**config.mk**
```make
export PLATFORM = ihp-sg13g2
export DESIGN_NAME = float_divider
export DESIGN_NICKNAME = d
export VERILOG_FILES = /design/src/rtl/float_divider.sv
export SDC_FILE = /design/constraint.sdc
export NUM_CORES = 1
export LEC_CHECK = 0
export BUFFER_PORTS_ARGS = -buffer_cell sg13g2_buf_2
export CORE_MARGIN = 17
export CORE_UTILIZATION = 55
export CTS_BUF_LIST = sg13g2_buf_8
export CTS_CLUSTER_SIZE = 4
export DETAILED_ROUTE_END_ITERATION = 12
export PLACE_DENSITY = 0.87
export SKIP_CTS_REPAIR_TIMING = 1
export SLEW_MARGIN = 20
export SYNTH_ARGS = -nofsm -noshare
export SYNTH_HDL_FRONTEND = slang
export SYNTH_SLANG_ARGS = --single-unit
export TNS_END_PERCENT = 50
```
**constraint.sdc**
```tcl
create_clock -name clock -period 1.95 [get_ports clock]
set_clock_uncertainty 0.05 [all_clocks]
set_input_delay 0.39 -clock clock [delete_from_list [all_inputs] [get_ports clock]]
set_output_delay 0.39 -clock clock [all_outputs]
set_load 0.005 [all_outputs]
```
**src/rtl/float_divider.sv**
```systemverilog
// Sequential floating-point divider (bf16 by default): restoring mantissa division,
// one quotient bit per cycle, round-to-nearest-even, subnormals flushed to zero.
module float_divider #(
  parameter int EXP_BITS  = 8,
  parameter int MANT_BITS = 7
) (
  input  logic                        clock,
  input  logic                        reset,
  input  logic [EXP_BITS+MANT_BITS:0] a,
  input  logic [EXP_BITS+MANT_BITS:0] b,
  input  logic                        start,
  output logic [EXP_BITS+MANT_BITS:0] y,
  output logic                        is_output_valid,
  output logic                        busy
);
  localparam int W  = 1 + EXP_BITS + MANT_BITS;
  localparam int EW = EXP_BITS + 2;
  localparam int QW = MANT_BITS + 3;
  localparam int CW = $clog2(QW) + 1;
  localparam logic signed [EW-1:0] BIAS = EW'((1 << (EXP_BITS-1)) - 1);
  localparam logic signed [EW-1:0] EMAX = EW'((1 << EXP_BITS) - 1);
  localparam logic signed [EW-1:0] ONE  = EW'(1);

  typedef enum logic [2:0] {IDLE, LOAD, DIVIDE, ROUND, DONE} state_t;
  state_t r_state, w_next;

  logic [W-1:0]            r_a, r_b, r_y;
  logic                    r_sign, r_nan, r_inf, r_zero, r_valid, r_busy;
  logic signed [EW-1:0]    r_exp;
  logic [MANT_BITS:0]      r_mb;
  logic [MANT_BITS+1:0]    r_rem;
  logic [QW-1:0]           r_quo;
  logic [CW-1:0]           r_cnt;

  logic [EXP_BITS-1:0]     w_ea, w_eb;
  logic                    w_a_zero, w_b_zero, w_accept, w_ge;
  logic [MANT_BITS+1:0]    w_diff;

  assign w_ea     = r_a[W-2:MANT_BITS];
  assign w_eb     = r_b[W-2:MANT_BITS];
  assign w_a_zero = (w_ea == '0);
  assign w_b_zero = (w_eb == '0);
  assign w_accept = start && (r_state == IDLE || r_state == DONE);
  assign w_ge     = (r_rem >= {1'b0, r_mb});
  assign w_diff   = r_rem - {1'b0, r_mb};

  always_ff @(posedge clock or negedge reset) begin
    if (!reset) r_state <= IDLE;
    else        r_state <= w_next;
  end

  always_comb begin
    w_next = r_state;
    case (r_state)
      IDLE, DONE: if (start) w_next = LOAD;
      LOAD:       w_next = DIVIDE;
      DIVIDE:     if (r_cnt == CW'(QW-1)) w_next = ROUND;
      ROUND:      w_next = DONE;
      default:    w_next = IDLE;
    endcase
  end

  // Normalize, round and resolve specials from the finished quotient.
  logic [MANT_BITS-1:0]  w_mant;
  logic                  w_guard, w_rbit, w_sticky, w_up, w_carry;
  logic [MANT_BITS:0]    w_mant_r;
  logic signed [EW-1:0]  w_e0, w_e1;
  logic [W-1:0]          w_y;

  always_comb begin
    w_sticky = (r_rem != '0);
    if (r_quo[QW-1]) begin
      w_mant  = r_quo[QW-2:2];
      w_guard = r_quo[1];
      w_rbit  = r_quo[0];
      w_e0    = r_exp;
    end else begin
      w_mant  = r_quo[QW-3:1];
      w_guard = r_quo[0];
      w_rbit  = 1'b0;
      w_e0    = r_exp - ONE;
    end
    w_up     = w_guard && (w_rbit || w_sticky || w_mant[0]);
    w_mant_r = {1'b0, w_mant} + (MANT_BITS+1)'(w_up);
    w_carry  = w_mant_r[MANT_BITS];
    w_e1     = w_e0 + (w_carry ? ONE : '0);
    if (r_nan)
      w_y = {1'b0, {EXP_BITS{1'b1}}, 1'b1, {(MANT_BITS-1){1'b0}}};
    else if (r_inf || (!r_zero && w_e1 >= EMAX))
      w_y = {r_sign, {EXP_BITS{1'b1}}, {MANT_BITS{1'b0}}};
    else if (r_zero || w_e1[EW-1] || w_e1 == '0)
      w_y = {r_sign, {(W-1){1'b0}}};
    else
      w_y = {r_sign, w_e1[EXP_BITS-1:0], w_carry ? {MANT_BITS{1'b0}} : w_mant_r[MANT_BITS-1:0]};
  end

  always_ff @(posedge clock or negedge reset) begin
    if (!reset) begin
      r_a <= '0; r_b <= '0; r_y <= '0;
      r_sign <= 1'b0; r_nan <= 1'b0; r_inf <= 1'b0; r_zero <= 1'b0;
      r_valid <= 1'b0; r_busy <= 1'b0;
      r_exp <= '0; r_mb <= '0; r_rem <= '0; r_quo <= '0; r_cnt <= '0;
    end else begin
      if (w_accept) begin
        r_a     <= a;
        r_b     <= b;
        r_valid <= 1'b0;
        r_busy  <= 1'b1;
      end
      case (r_state)
        LOAD: begin
          r_sign <= r_a[W-1] ^ r_b[W-1];
          r_exp  <= $signed({2'b00, w_ea}) - $signed({2'b00, w_eb}) + BIAS;
          r_rem  <= {1'b0, ~w_a_zero, r_a[MANT_BITS-1:0]};
          r_mb   <= {1'b1, r_b[MANT_BITS-1:0]};
          r_nan  <= (&w_ea) || (&w_eb) || (w_a_zero && w_b_zero);
          r_inf  <= w_b_zero;
          r_zero <= w_a_zero;
          r_quo  <= '0;
          r_cnt  <= '0;
        end
        DIVIDE: begin
          r_rem <= (w_ge ? w_diff : r_rem) << 1;
          r_quo <= {r_quo[QW-2:0], w_ge};
          r_cnt <= r_cnt + CW'(1);
        end
        ROUND: begin
          r_y     <= w_y;
          r_valid <= 1'b1;
          r_busy  <= 1'b0;
        end
        default: ;
      endcase
    end
  end

  assign y               = r_y;
  assign is_output_valid = r_valid;
  assign busy            = r_busy;
endmodule
```
==> impl_metrics.ini, run 1 <==
[run_status]
status = finished with violations
violations = max-fanout violations

[route]
wirelength_um = 18510
num_vias = 5035
drc = 0
postRouteAntennaNets = 0
first_pass_iters = 4
initialDrtViolationCount = 269
wl_per_cell_um = 24.55
vias_per_cell = 6.678

[place]
gp_congestion = 0.5052
hpwl_um = 14260
port_buffers = 52

[power_and_ir_drop]
power_mw = 9.123
combPwrFrac_pct = 37.5
ir_worst_vdd_mv = 26.49
p_leak_nw = 538.2
switchingPower_mw = 2.926
swShare_pct = 32.07
p_int_mw = 6.196
p_per_area_nw_per_um2 = 788.0
seq_power_share_pct = 49.8
clock_power_share_pct = 12.7

[sta]
setup_viol = 0
worst_pin_slew_ns = 0.4658
drv_fanout = 1
period_needed_ns = 1.860
slew_violations = 0
max-slew-margin-rel_pct = 81.42
hold_viol_final = 0
fmax_mhz = 537.5
setup-tns-final_ns = 0
post-route-period-util_pct = 95.40

[synthesis]
synth_seq_cells = 99
syn_avg_cell_area_um2 = 16.33
ys_warn_count = 1
syn_nets = 697
synth_area_um2 = 10810
ys_seq_area_share_pct = 44.87
syn_inst = 662
synth_top_area_share_pct = 44.87
synth_cell_types = 35
synth.largest_area_cell = dfrbpq_1
ys_top_cells_by_area = dfrbpq_1 (45%), mux2_1 (7.4%), o21ai_1 (4.2%), nand2_1 (4.0%), xnor2_1 (2.8%)

[cts]
tritoncts = built
root_buffer = buf_8
htreeDepth = 4
numClockSinks = 99
cts_buffers = 17
cts_buffer_depth = 2
clk_transition_reported_paths_ns = 0.03
clock_latency_ns = 0.23

[floorplan]
ios = 53
placementRows = 36
dieArea_um2 = 30340
chipWidth_um = 174.2
nWellTaps = 0
die_h_um = 174.2
initial_core_util_pct = 56.87
core-area_um2 = 19010

[global_routing]
grt.total_usage_pct = 8.286
antenna_found_initial = 0
grt_pass1_wl_um = 30330
grt_pass1_vias = 5003
grt_overflow = 0
grt_max_degree = 17

[worst_hold_path]
hold_class = register to register

[critical_path]
cp-startpoint = r_quo[9]
critPathMostFrequentCell = mux2_2
crit_required_ns = 2.00
crit_slowest_cell = and4_2
crit_cells = 9
worstPathCellList = mux2_1, and4_2, nand3b_1, and3_2, mux2_2, mux2_2, nand4_1, buf_2, o21ai_1
critPathArrivalTime_ns = 1.91
cp-start-kind = register
critical_path.top_delay_family = simple AND/OR/NAND/NOR gates
timing.rr.start = r_quo[9]
critPathMaxStageDelay_ns = 0.25
ff2ff_setup_slack_ns = 0.09
reg2reg_depth = 9
worstPathMaxFanout = 7
critPathBufInv = 1
reg2reg_to = y[2]
critPathCapture = y[2]
end_kind = register
worstSetupPathType = register to register

[flow_run]
maxCapViolations = 0

[finish]
final_layout_size_suffix_gt1_share_pct = 12.20
fill_cells = 937
fin_nets = 778
n_antenna_cell = 0
syn_to_final_growth_pct = 7.100
==> tightest hold or removal path, stage by stage (launching register included) <==
cell and delay (ns):
dfrbpq_1 0.17, nand2_1 0.04, o21ai_1 0.04
==> cell type report <==
class	instances	area, um2	area share, %
timing repair buffer	121	979.8	8.463
clock buffer	17	401.0	3.463
clock inverter	13	70.76	0.6112
multi-input combinational	461	5039	43.52
sequential	99	4854	41.92
inverter	43	234.1	2.022
==> stage by stage <==
stage                     worst slack [ns]  cells  hold slack (ns)  utilization, %  area, um2
final                              0.08967    754           0.2317           60.91      11580
after global routing              -0.03398    754           0.2494           60.91      11580
after CTS                         -0.05670    747           0.2353           60.54      11510
after global placement              0.1078    717           0.2242           58.06      11040
after floorplan                    0.07363    662           0.2125               -      10810
after detailed placement          -0.04421    717           0.2251           58.06      11040
==> state kept, by name (all words and copies together) (netlist names) <==
register         flops
r_inf                1
busy                 1
r_quo               10
r_sign               1
r_b                 16
r_a                 16
r_state              3
is_output_valid      1
r_zero               1
y                   16
r_cnt                5
r_nan                1
r_exp               10
r_mb                 8
r_rem                9
==> power by group through the flow <==
stage                     logic [mW]  registers, mW  clock network [mW]
after global routing            3.81           4.64                1.26
after global placement          3.16           4.52                   0
final                           3.42           4.55                1.16
after CTS                       3.35           4.54                1.18
after detailed placement        3.33           4.56                   0
after floorplan                 3.00           4.24                   0
==> worst min-delay path by stage <==
stage / endpoint / slack, ns / cells after the start / start
after global placement: y[15] / 0.22 / 2 / y[15]
after floorplan: r_sign / 0.21 / 2 / r_sign
after CTS: y[3] / 0.24 / 2 / y[3]
after global routing: y[15] / 0.25 / 2 / y[15]
final: y[3] / 0.23 / 2 / y[3]
after detailed placement: y[3] / 0.23 / 2 / y[3]
==> cells in the final DEF, fill, tap and decap left out, drive strengths merged, types with 6 or more instances in the layout <==
cell      n
nand3b    6
nand2    59
nor4     16
buf     138
mux2     48
nand3    19
nand2b   21
dfrbpq   99
inv      56
a22oi    25
a221oi   13
o21ai    50
a21oi    22
nor2     38
nor3     26
and4     11
xnor2    21
nand4    17
xor2     13
and2     12
nor2b    18
a21o     10
==> cell usage after synthesis, drive strengths merged <==
master	count
a21o	10
nor2b	18
nand2b	21
nand3	19
mux2	48
xor2	13
nor3	26
o21ai	50
a22oi	25
or2	3
and2	12
inv	43
and3	5
nand4	17
nor2	38
dfrbpq	99
xnor2	21
buf	59
nor4	16
and4	11
nand3b	6
a221oi	13
or4	3
a21oi	22
or3	5
nand2	59
==> kinds of logic (layout without fill, tap and decap cells) <==
| group | Yosys count | count (layout) | share of synthesized area [%] |
|---|---|---|---|
| xor+xnor | 34 | 34 | 4.566 |
| compound gates | 120 | 120 | 11.57 |
| mux | 48 | 48 | 8.124 |
| simple gates | 259 | 259 | 22.26 |
| buf+inv | 102 | 194 | 8.611 |
| flops | 99 | 99 | 44.87 |
==> layer usage <==
metal / up-vias / track usage [%] / wire length [um]
Metal3: 182 / 13.02 / 8253
Metal1: 2557 / - / -
Metal2: 2294 / 20.87 / 9430
Metal5: - / 0 / 2
Metal4: 2 / 0.2084 / 822
No activity file was read; power rests on OpenSTA's default activity.
==> run 2: changes to the inputs <==
- GPL_TIMING_DRIVEN: not set -> 0
- SETUP_SLACK_MARGIN: not set -> 0.1
==> run 2 against run 1 <==
Net effect: the flow finishes with violations (max-fanout violations, negative setup slack); sequential share of layout area is 3.0 points lower; largest power group is now combinational cells; utilization is 4.8 points higher; sequential power is 4.8% lower; first-iteration DRC count is 87% higher; critical endpoint is now r_rem[1]; largest cell class unchanged; global-route usage is 0.94 points higher; count of clock-buffer cells in the layout stayed put; register-to-register slack worse by 0.14 ns; clock power hardly changed; maximum frequency is 7.0% lower; non-clock buffer count is 57 higher.
==> impl_metrics.ini, run 2 (synthesis gave the netlist of run 1 again) <==
[run_status]
status = finished with violations
violations = max-fanout violations, negative setup slack

[route]
first_pass_iters = 4
vias_per_cell = 6.714
num_vias = 5445
initialDrtViolationCount = 503
wirelength_um = 21410
drc = 0
postRouteAntennaNets = 0
wl_per_cell_um = 26.40

[global_routing]
antenna_found_initial = 0
grt_max_degree = 17
grt_overflow = 0
grt_pass1_wl_um = 33260
grt_pass1_vias = 5231
grt.total_usage_pct = 9.228

[cts]
tritoncts = built
clk_transition_reported_paths_ns = 0.03
root_buffer = buf_8
cts_buffer_depth = 2
numClockSinks = 99
cts_buffers = 17
htreeDepth = 4
clock_latency_ns = 0.24

[floorplan]
placementRows = 36
die_h_um = 174.2
initial_core_util_pct = 56.87
core-area_um2 = 19010
ios = 53
nWellTaps = 0
dieArea_um2 = 30340
chipWidth_um = 174.2

[sta]
setup_viol = 5
drv_fanout = 1
max-slew-margin-rel_pct = 83.64
period_needed_ns = 2.001
post-route-period-util_pct = 102.6
setup_slack_ns = -0.05053
fmax_mhz = 499.9
setup-tns-final_ns = -0.09427
slew_violations = 0
hold_viol_final = 0
worst_pin_slew_ns = 0.4102
rsz0062_at_grt = yes

[place]
gp_congestion = 0.4996
port_buffers = 52
place_worst_setup_slack_ns = -0.1451
hpwl_um = 15580

[critical_path]
worstPathCellList = buf_8, nand2b_1, a221oi_1, o21ai_1, nand4_1, buf_2, nand3_1, a221oi_1, buf_2, buf_8, buf_16, mux2_1, o21ai_1
worstSetupPathType = register to register
crit_required_ns = 2.01
critPathArrivalTime_ns = 2.06
critPathBufInv = 5
end_kind = register
critical_path.top_delay_family = compound AO/OA/AOI/OAI gates
crit_slowest_cell = a221oi_1
cp-start-kind = register
critPathMaxStageDelay_ns = 0.26
worstPathMaxFanout = 8

[finish]
seqCellArea_um2 = 4857
final_common_cell = dfrbpq_1
final_layout_size_suffix_gt1_share_pct = 16.77
mostFrequentLayoutCells = dfrbpq_1 (95), buf_1 (91), buf_2 (63)
syn_to_final_growth_pct = 15.54
n_antenna_cell = 0
utilization_pct = 65.71
fill_cells = 885
fin_nets = 835
multi_input_area_um2 = 5135

[worst_hold_path]
hold_class = register to register

[power_and_ir_drop]
p_per_area_nw_per_um2 = 800.9
p_leak_nw = 499.0
ir_worst_vdd_mv = 9.652

[flow_run]
maxCapViolations = 0
run 2: cell types whose count changed in the layout (fill, tap and decap cells not counted), moves of 3 or more:
cell    change
buf_2       +7
nor4_2      +4
nor4_1      -4
nor3_2      +4
buf_16      +3
nor3_1      -4
buf_8      +13
buf_4       +8
buf_1      +26
run 2: where the power goes:
part | total, mW | internal, mW | switching (mW)
clock | 1.18 | 0.656 | 0.521
combinational | 4.50 | 2.13 | 2.36
sequential | 4.33 | 3.97 | 0.365
run 2: metal layers:
layer,global-route usage (%),vias to the layer above,wire length (um)
Metal1,-,2668,-
Metal2,23.63,2466,10740
Metal3,14.22,309,9069
Metal4,0.2084,2,1592
Metal5,0,-,3
run 2: path summary, 6_finish.rpt:
| check | from | endpoint | slack (ns) | cells past startpoint |
|---|---|---|---|---|
| worst max-delay path | r_rem[1] | r_rem[1] | -0.05 | 13 |
| worst min-delay path | y[0] | y[0] | 0.23 | 2 |
| worst max register to register | r_rem[1] | r_rem[1] | -0.05 | 13 |
| worst min register to register | y[0] | y[0] | 0.23 | 2 |
| max in group asynchronous | reset | r_a[0] | 0.65 | 5 |
| min in group asynchronous | reset | r_rem[5] | 0.63 | 3 |
run 2: worst register-to-register path, stage by stage (launching register included):
cell and delay, ns:
dfrbpq_1 0.19, buf_8 0.08, nand2b_1 0.08, a221oi_1 0.26, o21ai_1 0.18, nand4_1 0.09
buf_2 0.11, nand3_1 0.11, a221oi_1 0.18, buf_2 0.14, buf_8 0.09, buf_16 0.07
mux2_1 0.16, o21ai_1 0.08
run 2: final cells by class:
cell class | count | share of cell area, %
Multi-Input combinational cell | 461 | 41.11
Sequential cell | 99 | 38.89
Timing Repair Buffer | 119 | 8.382
Buffer | 59 | 5.956
Clock buffer | 17 | 3.210
Inverter | 43 | 1.888
Clock inverter | 13 | 0.5665
run 2: stage by stage:
step                      cell area [um2]  hold WS, ns  total power, mW  instances
after floorplan                     10810       0.2125            7.238        662
after global placement              11280       0.2224            7.932        714
after global routing                12490       0.2512            10.58        811
final                               12490       0.2323            10.00        811
after detailed placement            11590       0.2259            8.272        756
after CTS                           12060       0.2349            9.473        786
==> run 3: changes to the inputs <==
- CORE_UTILIZATION: 55 -> 54
- CTS_BUF_LIST: sg13g2_buf_8 -> not set
- PLACE_DENSITY: 0.87 -> 0.86
==> run 3 against run 2 <==
Net effect: the flow still finishes with violations (max-fanout violations, negative setup slack); non-clock buffer count rose by 19; cell area rose by 3.9%; sequential share of layout area fell by 1.4 points; critical path depth did not move; clock power rose by 59%; via count rose by 4.7%; sequential power barely moved; sequential cell count did not move.
==> impl_metrics.ini, run 3 (synthesis gave the netlist of run 1 again) <==
[route]
drc = 0
wirelength_um = 22830
first_pass_iters = 5
num_vias = 5699
vias_per_cell = 6.866
postRouteAntennaNets = 0
initialDrtViolationCount = 627
wl_per_cell_um = 27.50

[sta]
whs_ns = 0.2337
post-route-period-util_pct = 101.3
setup-tns-final_ns = -0.08756
setup_viol = 13
worst_pin_slew_ns = 0.3803
setup_slack_ns = -0.02589
max-slew-margin-rel_pct = 84.83
hold_viol_final = 0
fmax_mhz = 506.1
period_needed_ns = 1.976
slew_violations = 0
rsz0062_at_grt = yes
drv_fanout = 1

[critical_path]
worstPathCellList = buf_8, buf_2, and2_1, a22oi_1, nand3b_1, buf_4, nor4_2, buf_2, nor3_2, o21ai_1, buf_2, nand4_1, o21ai_1
crit_slowest_cell = dfrbpq_1
cp-start-kind = register
timing.rr.start = r_quo[9]
critPathArrivalTime_ns = 2.09
critPathMaxStageDelay_ns = 0.22
critical_path.top_delay_family = buffers and inverters
worstSetupPathType = register to register
cp-startpoint = r_quo[9]
critPathMostFrequentCell = buf_2
crit_required_ns = 2.06
end_kind = register
ff2ff_setup_slack_ns = -0.03
critPathBufInv = 5
worstPathMaxFanout = 8

[power_and_ir_drop]
ir_worst_vdd_mv = 13.03
p_per_area_nw_per_um2 = 840.0
power_mw = 10.90
p_leak_nw = 499.4

[finish]
finish.instance_area_um2 = 12970
utilization_pct = 67.55
n_antenna_cell = 0
mostFrequentLayoutCells = buf_1 (108), dfrbpq_1 (94), buf_2 (63)
final_layout_size_suffix_gt1_share_pct = 16.14
fin_nets = 854
fill_cells = 847
syn_to_final_growth_pct = 20.01
final_common_cell = buf_1

[cts]
htreeDepth = 4
root_buffer = buf_8
cts_buffer_depth = 2
clk_transition_reported_paths_ns = 0.03
tritoncts = built
numClockSinks = 99
cts_buffers = 17
clock_latency_ns = 0.30

[floorplan]
ios = 53
initial_core_util_pct = 56.29
placementRows = 36
chipWidth_um = 175.5
die_h_um = 175.5
nWellTaps = 0
dieArea_um2 = 30800
core-area_um2 = 19200

[worst_hold_path]
hp-start = b[1]
hold_class = input port to register

[global_routing]
grt.total_usage_pct = 9.379
antenna_found_initial = 0
grt_overflow = 0
grt_max_degree = 17
grt_pass1_wl_um = 33810
grt_pass1_vias = 5287

[place]
placed_cell_area_um2 = 11600
port_buffers = 52
hpwl_um = 15570
gp_congestion = 0.5002

[run_status]
status = finished with violations
violations = max-fanout violations, negative setup slack

[flow_run]
maxCapViolations = 0
## run 3: metal layers
layer	global-route usage [%]	wire [um]
Metal5	0	36
Metal2	24.24	11350
Metal3	13.84	9581
Metal4	0.7311	1856
## run 3: worst register-to-register path, delay by kind of cell, from the launching register on
kind | cells | stage delay (ns)
buffers and inverters | 5 | 0.60
and+or+nand+nor | 5 | 0.60
AOI/OAI and AO/OA | 3 | 0.36
DFF | 1 | 0.22
## run 3: through the flow
stage                     instances  worst slack [ns]
after floorplan                 662            0.1031
after global placement          714          -0.07870
after detailed placement        758           -0.1441
after CTS                       788           -0.1986
after global routing            830           -0.1900
final                           830          -0.02589
## run 3: report_power, final
part | switching (mW) | internal (mW)
combinational | 2.47 | 2.20
sequential | 0.375 | 3.97
clock | 0.631 | 1.25
## run 3: final timing paths
kind	cells after the start	end
min reg2reg	2	y[1]
min	2	r_b[1]
max in group asynchronous	6	r_b[9]
max reg2reg	13	y[6]
min in group asynchronous	3	y[3]
max	13	y[6]
## run 3: final cells by class
class	count	area, um2	share of cell area [%]
Inverter	43	235.9	1.818
Buffer	59	745.7	5.748
Timing Repair Buffer	138	1216	9.371
Clock buffer	17	749.3	5.776
Sequential cell	99	4859	37.45
Multi-Input combinational cell	461	5097	39.29
Clock inverter	13	70.76	0.5455
